[config.mk]
export PLATFORM = ihp-sg13g2
export DESIGN_NAME = uart_tx_sched
export DESIGN_NICKNAME = d
export VERILOG_FILES = /design/src/rtl/uart_pkg.sv /design/src/rtl/uart_rr_pick.sv /design/src/rtl/uart_tx_sched.sv
export SDC_FILE = /design/constraint.sdc
export NUM_CORES = 1
export LEC_CHECK = 0
export ABC_CLOCK_PERIOD_IN_PS = 2800
export BUFFER_PORTS_ARGS = -buffer_cell sg13g2_buf_2
export CAP_MARGIN = 20
export CORE_UTILIZATION = 60
export CTS_BUF_LIST = sg13g2_buf_4 sg13g2_buf_8 sg13g2_buf_16
export DETAILED_ROUTE_END_ITERATION = 12
export GPL_TIMING_DRIVEN = 0
export PLACE_DENSITY_LB_ADDON = 0.15
export SLEW_MARGIN = 20
export SYNTH_ARGS = -nofsm -noshare
export SYNTH_HDL_FRONTEND = slang
export SYNTH_SLANG_ARGS = --single-unit
[constraint.sdc]
create_clock -name clk_i -period 2.8 [get_ports clk_i]
set_clock_uncertainty 0.15 [all_clocks]
set_input_delay 0.28 -clock clk_i [delete_from_list [all_inputs] [get_ports clk_i]]
set_output_delay 0.28 -clock clk_i [all_outputs]
set_load 0.01 [all_outputs]
[src/rtl/uart_pkg.sv]
// Shared types and helpers for the UART transmit scheduler.
// Frame timing is derived from clock rate, baud rate and frame length.
package uart_pkg;

    typedef enum logic [1:0] {
        S_IDLE,
        S_ISSUE,
        S_WAIT,
        S_HOLD
    } sched_state_t;

    localparam int UART_FRAME_BITS = 10;

    function automatic int frame_cycles(
        input int clk_per,
        input int baud,
        input int bits,
        input int gap
    );
        return (clk_per / baud) * bits + gap;
    endfunction

endpackage

[src/rtl/uart_rr_pick.sv]
// Rotate-priority picker: first requester after i_last, wrapping.
// Purely combinational; o_any flags that some request is present.
module uart_rr_pick
    import uart_pkg::*;
#(
    parameter int NUM_REQ = 4,
    parameter int GW      = $clog2(NUM_REQ)
) (
    input  logic [NUM_REQ-1:0] i_req,
    input  logic [GW-1:0]      i_last,
    output logic [GW-1:0]      o_win,
    output logic               o_any
);

    int   w_idx;
    logic w_found;

    always_comb begin
        o_win   = '0;
        w_found = 1'b0;
        w_idx   = 0;
        for (int i = 1; i <= NUM_REQ; i++) begin
            w_idx = int'(i_last) + i;
            if (w_idx >= NUM_REQ) w_idx = w_idx - NUM_REQ;
            if (!w_found && i_req[GW'(w_idx)]) begin
                w_found = 1'b1;
                o_win   = GW'(w_idx);
            end
        end
    end

    assign o_any = |i_req;

endmodule

[src/rtl/uart_tx_sched.sv]
// Round-robin scheduler sharing one UART transmitter among requesters.
// Paces byte loads to one per frame and supports locked multi-byte packets.
module uart_tx_sched
    import uart_pkg::*;
#(
    parameter int CLK_PER      = 50_000_000,
    parameter int BAND_RATE    = 9600,
    parameter int NUM_REQ      = 4,
    parameter int FRAME_BITS   = UART_FRAME_BITS,
    parameter int GAP_CYCLES   = 0,
    parameter int LOCK_TIMEOUT = 65535
) (
    input  logic                       clk_i,
    input  logic                       rst_i,
    input  logic [NUM_REQ-1:0]         req_valid_i,
    input  logic [8*NUM_REQ-1:0]       req_data_i,
    input  logic [NUM_REQ-1:0]         req_last_i,
    output logic [NUM_REQ-1:0]         req_ready_o,
    output logic                       tx_data_valid_o,
    output logic [7:0]                 tx_data_o,
    output logic [$clog2(NUM_REQ)-1:0] grant_id_o,
    output logic                       busy_o,
    output logic                       timeout_o
);

    localparam int FRAME_CYC = frame_cycles(CLK_PER, BAND_RATE,
                                            FRAME_BITS, GAP_CYCLES);
    localparam int FW = $clog2(FRAME_CYC + 1);
    localparam int TW = $clog2(LOCK_TIMEOUT + 1);
    localparam int GW = $clog2(NUM_REQ);

    localparam logic [FW-1:0] FRAME_END = FW'(FRAME_CYC - 1);
    localparam logic [TW-1:0] LOCK_END  = TW'(LOCK_TIMEOUT - 1);
    localparam logic [GW-1:0] GRANT_RST = GW'(NUM_REQ - 1);

    sched_state_t r_state;
    logic [FW-1:0] r_fcnt;
    logic [TW-1:0] r_tcnt;
    logic [GW-1:0] r_grant;
    logic [GW-1:0] r_last;
    logic          r_lock;
    logic          r_txv;
    logic [7:0]    r_txd;
    logic          r_to;

    logic [GW-1:0]      w_win;
    logic               w_any;
    logic               w_valid_g;
    logic               w_last_g;
    logic [7:0]         w_data_g;
    logic [NUM_REQ-1:0] w_ready;

    uart_rr_pick #(
        .NUM_REQ (NUM_REQ),
        .GW      (GW)
    ) u_pick (
        .i_req  (req_valid_i),
        .i_last (r_last),
        .o_win  (w_win),
        .o_any  (w_any)
    );

    assign w_valid_g = req_valid_i[r_grant];
    assign w_last_g  = req_last_i[r_grant];
    assign w_data_g  = req_data_i[{r_grant, 3'b000} +: 8];

    // Only the current grantee ever sees ready, and only while in ISSUE.
    always_comb begin
        w_ready = '0;
        if (r_state == S_ISSUE) w_ready[r_grant] = w_valid_g;
    end

    always_ff @(posedge clk_i) begin
        if (rst_i) begin
            r_state <= S_IDLE;
            r_fcnt  <= '0;
            r_tcnt  <= '0;
            r_grant <= '0;
            r_last  <= GRANT_RST;
            r_lock  <= 1'b0;
            r_txv   <= 1'b0;
            r_txd   <= '0;
            r_to    <= 1'b0;
        end else begin
            r_txv <= 1'b0;
            r_to  <= 1'b0;
            unique case (r_state)
                S_IDLE: begin
                    if (w_any) begin
                        r_grant <= w_win;
                        r_state <= S_ISSUE;
                    end
                end
                S_ISSUE: begin
                    if (w_valid_g) begin
                        r_txd   <= w_data_g;
                        r_txv   <= 1'b1;
                        r_lock  <= !w_last_g;
                        r_fcnt  <= '0;
                        r_state <= S_WAIT;
                    end
                end
                S_WAIT: begin
                    if (r_fcnt == FRAME_END) begin
                        if (!r_lock) begin
                            r_last  <= r_grant;
                            r_state <= S_IDLE;
                        end else if (w_valid_g) begin
                            r_state <= S_ISSUE;
                        end else begin
                            r_tcnt  <= '0;
                            r_state <= S_HOLD;
                        end
                    end else begin
                        r_fcnt <= r_fcnt + 1'b1;
                    end
                end
                S_HOLD: begin
                    if (w_valid_g) begin
                        r_state <= S_ISSUE;
                    end else if (r_tcnt == LOCK_END) begin
                        r_to    <= 1'b1;
                        r_lock  <= 1'b0;
                        r_last  <= r_grant;
                        r_state <= S_IDLE;
                    end else begin
                        r_tcnt <= r_tcnt + 1'b1;
                    end
                end
                default: r_state <= S_IDLE;
            endcase
        end
    end

    assign req_ready_o     = w_ready;
    assign tx_data_valid_o = r_txv;
    assign tx_data_o       = r_txd;
    assign grant_id_o      = r_grant;
    assign busy_o          = (r_state != S_IDLE);
    assign timeout_o       = r_to;

endmodule

---- Word-level counts from Yosys, hierarchy flattened ----
Index checks and enable logic that the tools add are counted.
operators by class
  add/subtract/negate cells ............... 10
  magnitude comparators ................... 10
  eq/ne operators ......................... 16
  shift operators ......................... 1
  multiplexer cells ....................... 58
  bitwise gates (word level) .............. 3
  reduce and logical (&&, ||, !) cells .... 23
operators by type and width
  kind                                                                           number
  16-bit 2-to-1 mux                                                              7
  16-bit case mux with 2 select lines                                            2
  2-bit 2-to-1 mux                                                               19
  16-bit by 1-bit adder with 16-bit output (second input constant)               2
  16-bit == test (second input constant)                                         2
  32-bit by 6-bit variable part select with 8-bit output                         1
  1-bit 2-to-1 mux                                                               19
  2-bit inequality test (second input constant)                                  9
  2-bit by 4-bit less-than comparator with 1-bit output (second input constant)  4
  1-bit binary-select mux with 2-bit select                                      6
  3-bit >= comparator (second input constant)                                    3
  2-bit case mux with 4 select lines                                             1
  4-bit AND reduction                                                            2
  2-bit nonzero test                                                             4
  2-bit by 1-bit subtractor with 2-bit output (second input constant)            4
  2-bit by 2-bit adder with 3-bit output (second input constant)                 2
  6-bit AND reduction                                                            1
  5-bit AND reduction                                                            1
  2-bit by 3-bit adder with 4-bit output (second input constant)                 1
  4-bit bitwise AND                                                              1
  2-bit == test (second input constant)                                          2
  4-bit by 3-bit >= comparator with 1-bit output (second input constant)         1
  1-bit logical AND                                                              4
  1-bit logical NOT                                                              4
  other kinds (17)                                                               19
storage, ports and cells
  bits in registers ....................... 49
  input bits .............................. 42
  word-level logic and storage cells ...... 130

---- Depth between registers and ports, before layout ----
Gate-level depths: netlist of the first run.
  depth in word-level cells ............... 16
  depth in mapped cells ................... 9

---- Hierarchy ----
Synthesis of the first run repeated with hierarchy kept, for this count alone.
second synthesis, totals
  cell total of the unflattened synthesis .. 325
  area, all modules ....................... 5343.3 um^2
by module, submodules not included
  module         times used  cells an instance  area each (um^2)
  uart_tx_sched  1           311                5207.3
  uart_rr_pick   1           14                 136.0

---- Least setup slack after synthesis of the first run ----
OpenSTA, ideal clock, no wires.
  path type ............................... flip-flop to flip-flop
  from .................................... register r_grant[0], in the netlist grant_id_o[0]
  to ...................................... register r_tcnt[7]
  setup time .............................. 0.125 ns
  arrival time ............................ 1.233 ns
  data required time ...................... 2.525 ns
  slack ................................... 1.292 ns
  stages on the path, launching flop included .. 8
  buffers on the path ..................... 2
  period minus slack after synthesis ...... 1.508 ns
  cell sequence ........................... dfrbpq_1 -> buf_8 -> mux4_1 -> buf_4 -> nor4_2 -> nand4_1 -> or3_1 -> a21oi_1
between the ends
  longest elaborated chain between the ends .. 4
RTL lines
  what                                         line                  text
  start: declaration                           uart_tx_sched.sv:39   logic [GW-1:0] r_grant;
  start signal: assignment                     uart_tx_sched.sv:90   r_grant <= w_win;
  1-bit binary-select mux with 2-bit select *  uart_tx_sched.sv:63   assign w_valid_g = req_valid_i[r_grant];
  1-bit 2-to-1 mux (not written as such) *     uart_tx_sched.sv:63
  2-bit inequality test (no line)              -
  6-bit AND reduction (no line) *              -
  end signal: assignment                       uart_tx_sched.sv:127  r_tcnt <= r_tcnt + 1'b1;
  end: declaration                             uart_tx_sched.sv:38   logic [TW-1:0] r_tcnt;
Mark *: on every way between the ends. The rest lies on a longest branch, timed or not. The select of a mux whose other input is x is not followed.
A chain may end at the register's enable or synchronous reset.

---- Worst setup path in the final report of the first run ----
  from .................................... register r_grant[1], in the netlist grant_id_o[1]
  to ...................................... register r_fcnt[8]
between the ends
  longest elaborated chain between the ends .. 4
RTL lines
  what                                       line                  text
  1-bit binary-select mux with 2-bit select  uart_tx_sched.sv:63
  1-bit 2-to-1 mux (not written as such)     uart_tx_sched.sv:63
  2-bit inequality test (no line)            -
  3-bit AND reduction (no line)              -
  end signal: assignment                     uart_tx_sched.sv:115  r_fcnt <= r_fcnt + 1'b1;
  end: declaration                           uart_tx_sched.sv:37   logic [FW-1:0] r_fcnt;
Every way passes these cells. The select of a mux whose other input is x is not followed.

==> flow_metrics.py, run 1 <==
metrics = {
    "synthesis": {
        "yosys-top-cells-area": "dfrbpq_1, mux4_1, a21oi_1",
        "ys.flop_type": "dfrbpq_1",
        "muxShareOfSynthArea_pct": 10.3,
        "synth-simple-area-share_pct": 31.2,
        "synth_top_area_share_pct": 41.3,
        "synth_cell_type_count": 31,
        "yosysMostFrequentCell": "dfrbpq_1",
        "syn_area_per_cell_um2": 15.5,
        "syn_inst": 375,
        "synth_common_cells": "dfrbpq_1, a21oi_1, nand2_1",
        "synth_seq_cells": 49,
        "yosysWarnings": 1,
        "synth-compound-area-share_pct": 11.5,
        "yosys.area.top_type": "dfrbpq_1",
        "ys_seq_area_share_pct": 41.3,
        "synthesis.area_mm2": 0.00581,
        "synth-xor-area-share_pct": 0,
        "synth_comb_area_leader": "simple AND/OR/NAND/NOR gates",
    },
    "run_status": {
        "status": "finished clean",
    },
    "critical_path": {
        "setup.worst_path.class": "reg -> reg",
        "critPathRequiredTime_ns": 2.76,
        "cp-start-kind": "flop",
        "crit_path_max_fanout": 8,
        "cp_slowest_cell": "dfrbpq_1",
        "worstPathCellList": "buf_2 -> mux4_1 -> buf_4 -> buf_1 -> and2_1 -> buf_2 -> buf_1 -> nor2_1 -> buf_2 -> buf_1 -> and2_1 -> mux2_1",
        "critical_path.max_stage_delay_ns": 0.20,
        "end_kind": "flop",
        "crit_arrival_ns": 2.03,
    },
    "clocking": {
        "cts_setup_buffers": 0,
        "path_clk_slew_ns": 0.05,
        "cts-htree-levels": 3,
        "ctsHoldBuffers": 0,
        "numCtsBuffers": 9,
        "clk_latency_ns": 0.23,
        "cts_tree": "done",
        "cts_max_path_buffers": 2,
        "cts.sinks": 49,
        "clockRootBuffer": "buf_4",
        "cts_resized": 0,
    },
    "sta": {
        "min_period_ns": 2.07,
        "setup_viol": 0,
        "drv_fanout": 0,
        "relSlewSlack_pct": 85.8,
        "setup-tns-final_ns": 0,
        "final_hold_viol_count": 0,
        "worst_slew_pin_slew_ns": 0.355,
        "rsz0062_at_grt": "false",
        "layout_setup_ws_ns": 0.727,
        "finalCritPeriodShare_pct": 74.0,
        "final_max_slew_viol_count": 0,
        "max_freq_ghz": 0.482,
    },
    "route": {
        "wl_metal4_um": 463,
        "firstDrtPassIters": 4,
        "routed_wl_um": 11900,
        "wl_per_cell_um": 23.2,
        "wl_metal3_um": 4730,
        "drc": 0,
        "vias": 3119,
        "initialDrtViolationCount": 242,
        "metal2_length_um": 6750,
        "ant_nets": 0,
        "avgViaCountPerCell": 6.06,
        "maxUsedRoutingLayer": "Metal4",
    },
    "pwr": {
        "p_leak_nw": 176,
        "p_comb_share_pct": 22.9,
        "p_switching_mw": 0.401,
        "ir_worst_vdd_uv": 2980,
        "switching_share_pct": 23.8,
        "clkPwrFrac_pct": 17.0,
        "power_density_mw_per_mm2": 241,
        "intPower_mw": 1.28,
        "seq_power_share_pct": 60.1,
    },
    "global_route": {
        "grt_max_degree": 9,
        "grt.overflow.total": 0,
        "grt_pass1_wl_um": 19500,
        "grt_pass1_vias": 3097,
        "grt.total_usage_pct": 9.52,
        "antenna_found_initial": 0,
    },
    "layout": {
        "fillCellCount": 413,
        "antenna_cells": 0,
        "drive_gt1_share_pct": 15.7,
        "area_growth_syn_to_layout_pct": 20.2,
        "final_nets": 552,
    },
    "place": {
        "dp_slack_ns": 0.743,
        "place_congestion": 0.439,
        "portBuffers": 57,
        "dpl.hpwl_um": 9660,
    },
    "floorplan": {
        "nWellTaps": 0,
        "boundaryPins": 59,
        "rows": 25,
        "die-area_mm2": 0.0178,
        "core-area_mm2": 0.00925,
        "initial_core_util_pct": 62.8,
        "die_h_um": 133,
        "die_w_um": 133,
    },
    "hold_path": {
        "min_path_type": "reg -> reg",
    },
    "run": {
        "drv_cap": 0,
    },
}
area by class of cell:
class | instances | area [µm²] | area share [%]
Tie cell | 49 | 356 | 5.09
Clock inverter | 7 | 38.1 | 0.545
Buffer | 28 | 245 | 3.51
Sequential cell | 49 | 2400 | 34.4
Inverter | 14 | 76.2 | 1.09
Multi-Input combinational cell | 283 | 3080 | 44.2
Clock buffer | 9 | 131 | 1.87
Timing Repair Buffer | 76 | 655 | 9.38
worst paths after layout:
check / slack, ns / cells after the start / startpoint / endpoint
max reg2reg: 0.73 / 12 / grant_id_o[1]$_SDFFE_PP0P_ / r_fcnt[8]$_SDFFE_PP0P_
max: 0.73 / 12 / grant_id_o[1]$_SDFFE_PP0P_ / r_fcnt[8]$_SDFFE_PP0P_
min reg2reg: 0.15 / 2 / tx_data_o[0]$_SDFFE_PP0P_ / tx_data_o[0]$_SDFFE_PP0P_
min: 0.15 / 2 / tx_data_o[0]$_SDFFE_PP0P_ / tx_data_o[0]$_SDFFE_PP0P_
sequential cells by signal, summed over array words and instances (netlist names):
register / flops
r_lock: 1
r_last: 2
tx_data_valid_o: 1
r_state: 2
r_tcnt: 16
timeout_o: 1
r_fcnt: 16
grant_id_o: 2
tx_data_o: 8
cells by family (layout without fill, tap and decap cells):
logic type	count (synthesis)	count (layout)
AND/OR/NAND/NOR	191	191
AO/OA/AOI/OAI	70	70
flip-flops	49	49
buffers and inverters	42	134
multiplexers	22	22
other	1	49
stage by stage:
| step | cell area, µm² | cells | utilization [%] | hold slack [ns] | power (mW) |
|---|---|---|---|---|---|
| floorplan | 6160 | 423 | - | 0.137 | 1.27 |
| finish | 6990 | 515 | 75.5 | 0.152 | 1.68 |
| global route | 6990 | 515 | 75.5 | 0.170 | 1.76 |
| detailed placement | 6820 | 499 | 73.7 | 0.139 | 1.41 |
| global placement | 6680 | 480 | 72.2 | 0.135 | 1.37 |
| CTS | 6990 | 515 | 75.5 | 0.152 | 1.69 |
critical path: cells and delay by family, from the launching register on:
family,cells,cell delay (ns)
DFF,1,0.20
buffers and inverters,7,0.93
and+or+nand+nor,3,0.40
muxes,2,0.27
layer usage:
metal | up-vias | global-route usage (%)
Metal1 | 1606 | -
Metal4 | 0 | 0.0265
Metal3 | 86 | 13.1
Metal2 | 1427 | 26.7
Metal5 | - | 0
power groups by stage:
stage	Clock, mW	Combinational (mW)	Sequential, mW
2_1_floorplan	0	0.246	1.02
3_3_place_gp	0	0.352	1.02
3_5_place_dp	0	0.380	1.03
4_1_cts	0.292	0.382	1.01
5_1_grt	0.319	0.423	1.01
6_report	0.286	0.385	1.01
placed cells by master (no fill, tap or decap), drive strengths merged, types with 5 or more instances in the layout:
cell type    n
a21oi       36
dfrbpq      49
nand3       16
or3          7
or2          5
mux4        10
nor2        32
tiehi       49
nand2b       6
nand3b      11
inv         21
nor3        12
o21ai       25
mux2        12
nor2b        7
buf        113
nand4       15
and4         8
and2        25
nand2       35
Power figures use the tool's default switching activity.
==> run 2, diff against run 1 <==
--- a/config.mk
+++ b/config.mk
@@ -5,10 +5,10 @@
 export SDC_FILE = /design/constraint.sdc
 export NUM_CORES = 1
 export LEC_CHECK = 0
-export ABC_CLOCK_PERIOD_IN_PS = 2800
+export ABC_CLOCK_PERIOD_IN_PS = 2100
 export BUFFER_PORTS_ARGS = -buffer_cell sg13g2_buf_2
 export CAP_MARGIN = 20
-export CORE_UTILIZATION = 60
+export CORE_UTILIZATION = 57
 export CTS_BUF_LIST = sg13g2_buf_4 sg13g2_buf_8 sg13g2_buf_16
 export DETAILED_ROUTE_END_ITERATION = 12
 export GPL_TIMING_DRIVEN = 0
==> constraint.sdc (replaced) <==
create_clock -name clk_i -period 2.1 [get_ports clk_i]
set_clock_uncertainty 0.15 [all_clocks]
set_input_delay 0.21 -clock clk_i [delete_from_list [all_inputs] [get_ports clk_i]]
set_output_delay 0.21 -clock clk_i [all_outputs]
set_load 0.01 [all_outputs]
==> flow_metrics.py, run 2 (same netlist as run 1, synthesis figures left out) <==
metrics = {
    "clocking": {
        "cts_max_path_buffers": 2,
        "clk_latency_ns": 0.24,
        "cts_setup_buffers": 0,
        "cts.sinks": 49,
        "clockRootBuffer": "buf_4",
        "ctsHoldBuffers": 0,
        "cts-htree-levels": 3,
        "path_clk_slew_ns": 0.05,
        "cts_tree": "done",
        "numCtsBuffers": 9,
    },
    "place": {
        "place_congestion": 0.436,
        "dp_cells": 499,
        "dpl.hpwl_um": 9450,
        "portBuffers": 57,
    },
    "global_route": {
        "grt.total_usage_pct": 9.01,
        "grt_pass1_vias": 3021,
        "grt_pass1_wl_um": 18900,
        "antenna_found_initial": 0,
        "grt_max_degree": 9,
        "grt.overflow.total": 0,
    },
    "critical_path": {
        "end_kind": "flop",
        "crit_arrival_ns": 1.90,
        "crit_path_max_fanout": 8,
        "critPathRequiredTime_ns": 2.07,
        "cp-start-kind": "flop",
        "setup.worst_path.class": "reg -> reg",
    },
    "sta": {
        "setup_viol": 0,
        "setup-tns-final_ns": 0,
        "final_hold_viol_count": 0,
        "worst_slew_pin_slew_ns": 0.314,
        "drv_fanout": 0,
        "finalCritPeriodShare_pct": 92.0,
        "min_period_ns": 1.93,
        "hold-worst-slack_ns": 0.131,
        "relSlewSlack_pct": 87.5,
        "max_freq_ghz": 0.518,
        "final_max_slew_viol_count": 0,
        "rsz0062_at_grt": "false",
    },
    "floorplan": {
        "die-area_mm2": 0.0185,
        "rows": 26,
        "die_h_um": 136,
        "die_w_um": 136,
        "boundaryPins": 59,
        "initial_core_util_pct": 59.0,
        "core-area_mm2": 0.00986,
        "nWellTaps": 0,
    },
    "layout": {
        "drive_gt1_share_pct": 15.9,
        "multi_input_area_mm2": 0.00308,
        "final_cell_mix": "buf_2, dfrbpq_1, tiehi",
        "final_common_cell": "buf_2",
        "seqCellArea_mm2": 0.00240,
        "final_nets": 552,
        "fillCellCount": 467,
        "area_growth_syn_to_layout_pct": 20.2,
        "instances_no_fill": 515,
        "antenna_cells": 0,
    },
    "pwr": {
        "power_density_mw_per_mm2": 322,
        "ir_worst_vdd_uv": 3190,
        "p_leak_nw": 212,
    },
    "route": {
        "wl_per_cell_um": 23.1,
        "ant_nets": 0,
        "firstDrtPassIters": 4,
        "drc": 0,
        "avgViaCountPerCell": 6.06,
        "vias": 3119,
        "routed_wl_um": 11900,
        "initialDrtViolationCount": 191,
    },
    "hold_path": {
        "min_path_type": "in -> reg",
    },
    "run": {
        "drv_cap": 0,
    },
    "run_status": {
        "status": "finished clean",
    },
}
[run 2: per-layer routing]
metal	wire length, µm	vias up	GRT usage, %
Metal5	10	-	0
Metal3	5250	112	13.2
Metal4	576	2	0
Metal1	-	1608	-
Metal2	6050	1397	24.1
[run 2: worst paths after layout]
path	startpoint	cells past startpoint	slack, ns	endpoint
setup / recovery	grant_id_o[1]$_SDFFE_PP0P_	12	0.17	r_fcnt[4]$_SDFFE_PP0P_
hold / removal	rst_i	3	0.13	grant_id_o[1]$_SDFFE_PP0P_
setup reg to reg	grant_id_o[1]$_SDFFE_PP0P_	12	0.17	r_fcnt[4]$_SDFFE_PP0P_
hold reg to reg	tx_data_o[7]$_SDFFE_PP0P_	2	0.15	tx_data_o[7]$_SDFFE_PP0P_
[run 2: cell type report]
type,count,area share [%]
Timing Repair Buffer,76,9.40
Multi-Input combinational cell,283,44.1
Buffer,28,3.51
Clock inverter,7,0.545
Inverter,14,1.09
Tie cell,49,5.09
Clock buffer,9,1.87
Sequential cell,49,34.4
[run 2: power by group]
group,switching [mW],internal [mW],total (mW)
registers,0.0231,1.32,1.35
clock network,0.219,0.168,0.388
logic,0.295,0.219,0.515
[run 2: metrics by stage]
stage / setup WS (ns) / cell area (µm²) / power [mW] / util (%)
after floorplan: 0.592 / 6160 / 1.69 / -
after CTS: 0.0934 / 6990 / 2.26 / 70.9
after detailed placement: 0.109 / 6820 / 1.87 / 69.1
after global placement: 0.486 / 6680 / 1.84 / 67.7
after global routing: 0.0373 / 6990 / 2.35 / 70.9
final: 0.169 / 6990 / 2.25 / 70.9
[run 2: what timing repair did]
item                                    in CTS  in global routing
hold endpoints to repair                     0                  0
gates resized for setup                      0                  1
endpoints found under the setup margin       0                  7
[run 2: worst max-delay path, cell delays in order (launching register included)]
cell and delay [ns]:
dfrbpq_1 0.19, buf_2 0.17, mux4_1 0.18, buf_4 0.09, buf_1 0.14, and2_1 0.11, buf_2 0.07, buf_1 0.14
nor2_1 0.13, buf_2 0.12, buf_2 0.13, and2_1 0.11, mux2_1 0.10
==> run 3, diff against run 2 <==
--- a/config.mk
+++ b/config.mk
@@ -8,6 +8,7 @@
 export ABC_CLOCK_PERIOD_IN_PS = 2100
 export BUFFER_PORTS_ARGS = -buffer_cell sg13g2_buf_2
 export CAP_MARGIN = 20
+export CORE_ASPECT_RATIO = 1.5
 export CORE_UTILIZATION = 57
 export CTS_BUF_LIST = sg13g2_buf_4 sg13g2_buf_8 sg13g2_buf_16
 export DETAILED_ROUTE_END_ITERATION = 12
==> flow_metrics.py, run 3 (same netlist as run 1, synthesis figures left out) <==
metrics = {
    "floorplan": {
        "die-area_mm2": 0.0186,
        "die_w_um": 117,
        "nWellTaps": 0,
        "core-area_mm2": 0.00993,
        "boundaryPins": 59,
        "die_h_um": 159,
        "initial_core_util_pct": 58.6,
        "rows": 32,
    },
    "route": {
        "ant_nets": 0,
        "drc": 0,
        "routed_wl_um": 11500,
        "avgViaCountPerCell": 5.93,
        "firstDrtPassIters": 4,
        "initialDrtViolationCount": 223,
        "vias": 3055,
        "wl_per_cell_um": 22.3,
    },
    "layout": {
        "final_nets": 552,
        "final_cell_mix": "buf_2, dfrbpq_1, tiehi",
        "area_growth_syn_to_layout_pct": 20.3,
        "drive_gt1_share_pct": 16.1,
        "fillCellCount": 485,
        "antenna_cells": 0,
        "final_common_cell": "buf_2",
        "post-route-cell-area_mm2": 0.00699,
    },
    "pwr": {
        "p_leak_nw": 215,
        "clkPwrFrac_pct": 17.1,
        "switching_share_pct": 23.6,
        "seq_power_share_pct": 60.2,
        "ir_worst_vdd_uv": 3990,
        "p_switching_mw": 0.528,
        "intPower_mw": 1.71,
        "power_density_mw_per_mm2": 320,
        "p_comb_share_pct": 22.7,
    },
    "critical_path": {
        "critical_path.max_stage_delay_ns": 0.23,
        "worstPathCellList": "buf_8 -> mux4_1 -> buf_4 -> buf_1 -> and2_1 -> buf_2 -> buf_1 -> nor2_2 -> buf_2 -> buf_2 -> and2_1 -> mux2_1",
        "cp-start-kind": "flop",
        "crit_path_max_fanout": 8,
        "crit_family": "buffers and inverters",
        "critPathRequiredTime_ns": 2.07,
        "crit_arrival_ns": 1.90,
        "path_common_cell": "buf_2",
        "cp_slowest_cell": "mux4_1",
        "end_kind": "flop",
        "setup.worst_path.class": "reg -> reg",
        "critical_path_buf_inv_count": 7,
    },
    "sta": {
        "final_hold_viol_count": 0,
        "setup_viol": 0,
        "worst_slew_pin_slew_ns": 0.331,
        "relSlewSlack_pct": 86.8,
        "min_period_ns": 1.93,
        "rsz0062_at_grt": "false",
        "max_freq_ghz": 0.517,
        "setup-tns-final_ns": 0,
        "drv_fanout": 0,
        "hold-worst-slack_ns": 0.124,
        "finalCritPeriodShare_pct": 92.1,
        "final_max_slew_viol_count": 0,
    },
    "hold_path": {
        "min_path_type": "in -> reg",
    },
    "clocking": {
        "clk_latency_ns": 0.24,
        "cts_max_path_buffers": 2,
        "path_clk_slew_ns": 0.05,
        "numCtsBuffers": 9,
        "clockRootBuffer": "buf_4",
        "cts-htree-levels": 3,
        "cts_tree": "done",
        "cts.sinks": 49,
    },
    "place": {
        "portBuffers": 57,
        "dpl.hpwl_um": 9190,
        "place_congestion": 0.436,
        "place_area_mm2": 0.00682,
    },
    "global_route": {
        "grt.total_usage_pct": 8.87,
        "grt_pass1_vias": 2961,
        "grt.overflow.total": 0,
        "antenna_found_initial": 0,
        "grt_max_degree": 9,
        "grt_pass1_wl_um": 18900,
    },
    "run": {
        "drv_cap": 0,
    },
    "run_status": {
        "status": "finished clean",
    },
}
run 3: what timing repair did:
item                       CTS  global route
gates resized for setup      0             2
setup endpoints to repair    0             8
setup buffers                0             0
hold buffers                 0             0
run 3: final cells by class:
| class | instances | area (µm²) | share of cell area (%) |
|---|---|---|---|
| clock inverter | 7 | 38.1 | 0.545 |
| sequential | 49 | 2400 | 34.3 |
| inverter | 14 | 76.2 | 1.09 |
| buffer | 28 | 245 | 3.50 |
| multi-input combinational | 283 | 3090 | 44.2 |
| clock buffer | 9 | 131 | 1.87 |
| timing repair buffer | 76 | 657 | 9.40 |
| tie | 49 | 356 | 5.09 |
run 3: final timing paths:
path | startpoint | depth (start not counted) | slack (ns) | to
hold / removal | req_valid_i[2] | 4 | 0.12 | grant_id_o[0]$_SDFFE_PP0P_
setup reg to reg | grant_id_o[0]$_SDFFE_PP0P_ | 12 | 0.17 | r_fcnt[7]$_SDFFE_PP0P_
setup / recovery | grant_id_o[0]$_SDFFE_PP0P_ | 12 | 0.17 | r_fcnt[7]$_SDFFE_PP0P_
hold reg to reg | tx_data_o[7]$_SDFFE_PP0P_ | 2 | 0.15 | tx_data_o[7]$_SDFFE_PP0P_
run 3: power groups by stage:
stage,Sequential (mW),Combinational [mW],Clock (mW)
finish,1.35,0.508,0.383
global route,1.35,0.559,0.434
CTS,1.35,0.503,0.395
detailed placement,1.37,0.501,0
global placement,1.36,0.467,0
floorplan,1.37,0.328,0
run 3: metrics by stage:
step | instances | worst slack (ns) | power, mW | utilization [%]
3_3_place_gp | 480 | 0.473 | 1.83 | 67.3
6_report | 515 | 0.165 | 2.24 | 70.4
5_1_grt | 515 | 0.0534 | 2.34 | 70.4
3_5_place_dp | 499 | 0.0783 | 1.87 | 68.7
2_1_floorplan | 423 | 0.592 | 1.69 | -
4_1_cts | 515 | 0.0528 | 2.25 | 70.4
run 3: worst reg2reg max path, stage delays in order (launching register included):
cell and delay, ns:
dfrbpq_1 0.22, buf_8 0.11, mux4_1 0.23, buf_4 0.08, buf_1 0.15, and2_1 0.11
buf_2 0.07, buf_1 0.15, nor2_2 0.12, buf_2 0.11, buf_2 0.12, and2_1 0.11
mux2_1 0.10
run 3: per-layer routing:
metal | wire length, µm | GRT usage (%) | vias up
Metal2 | 7150 | 27.1 | 1348
Metal3 | 3850 | 10.5 | 98
Metal5 | 0 | 0 | -
Metal4 | 475 | 0 | 0
Metal1 | - | - | 1609
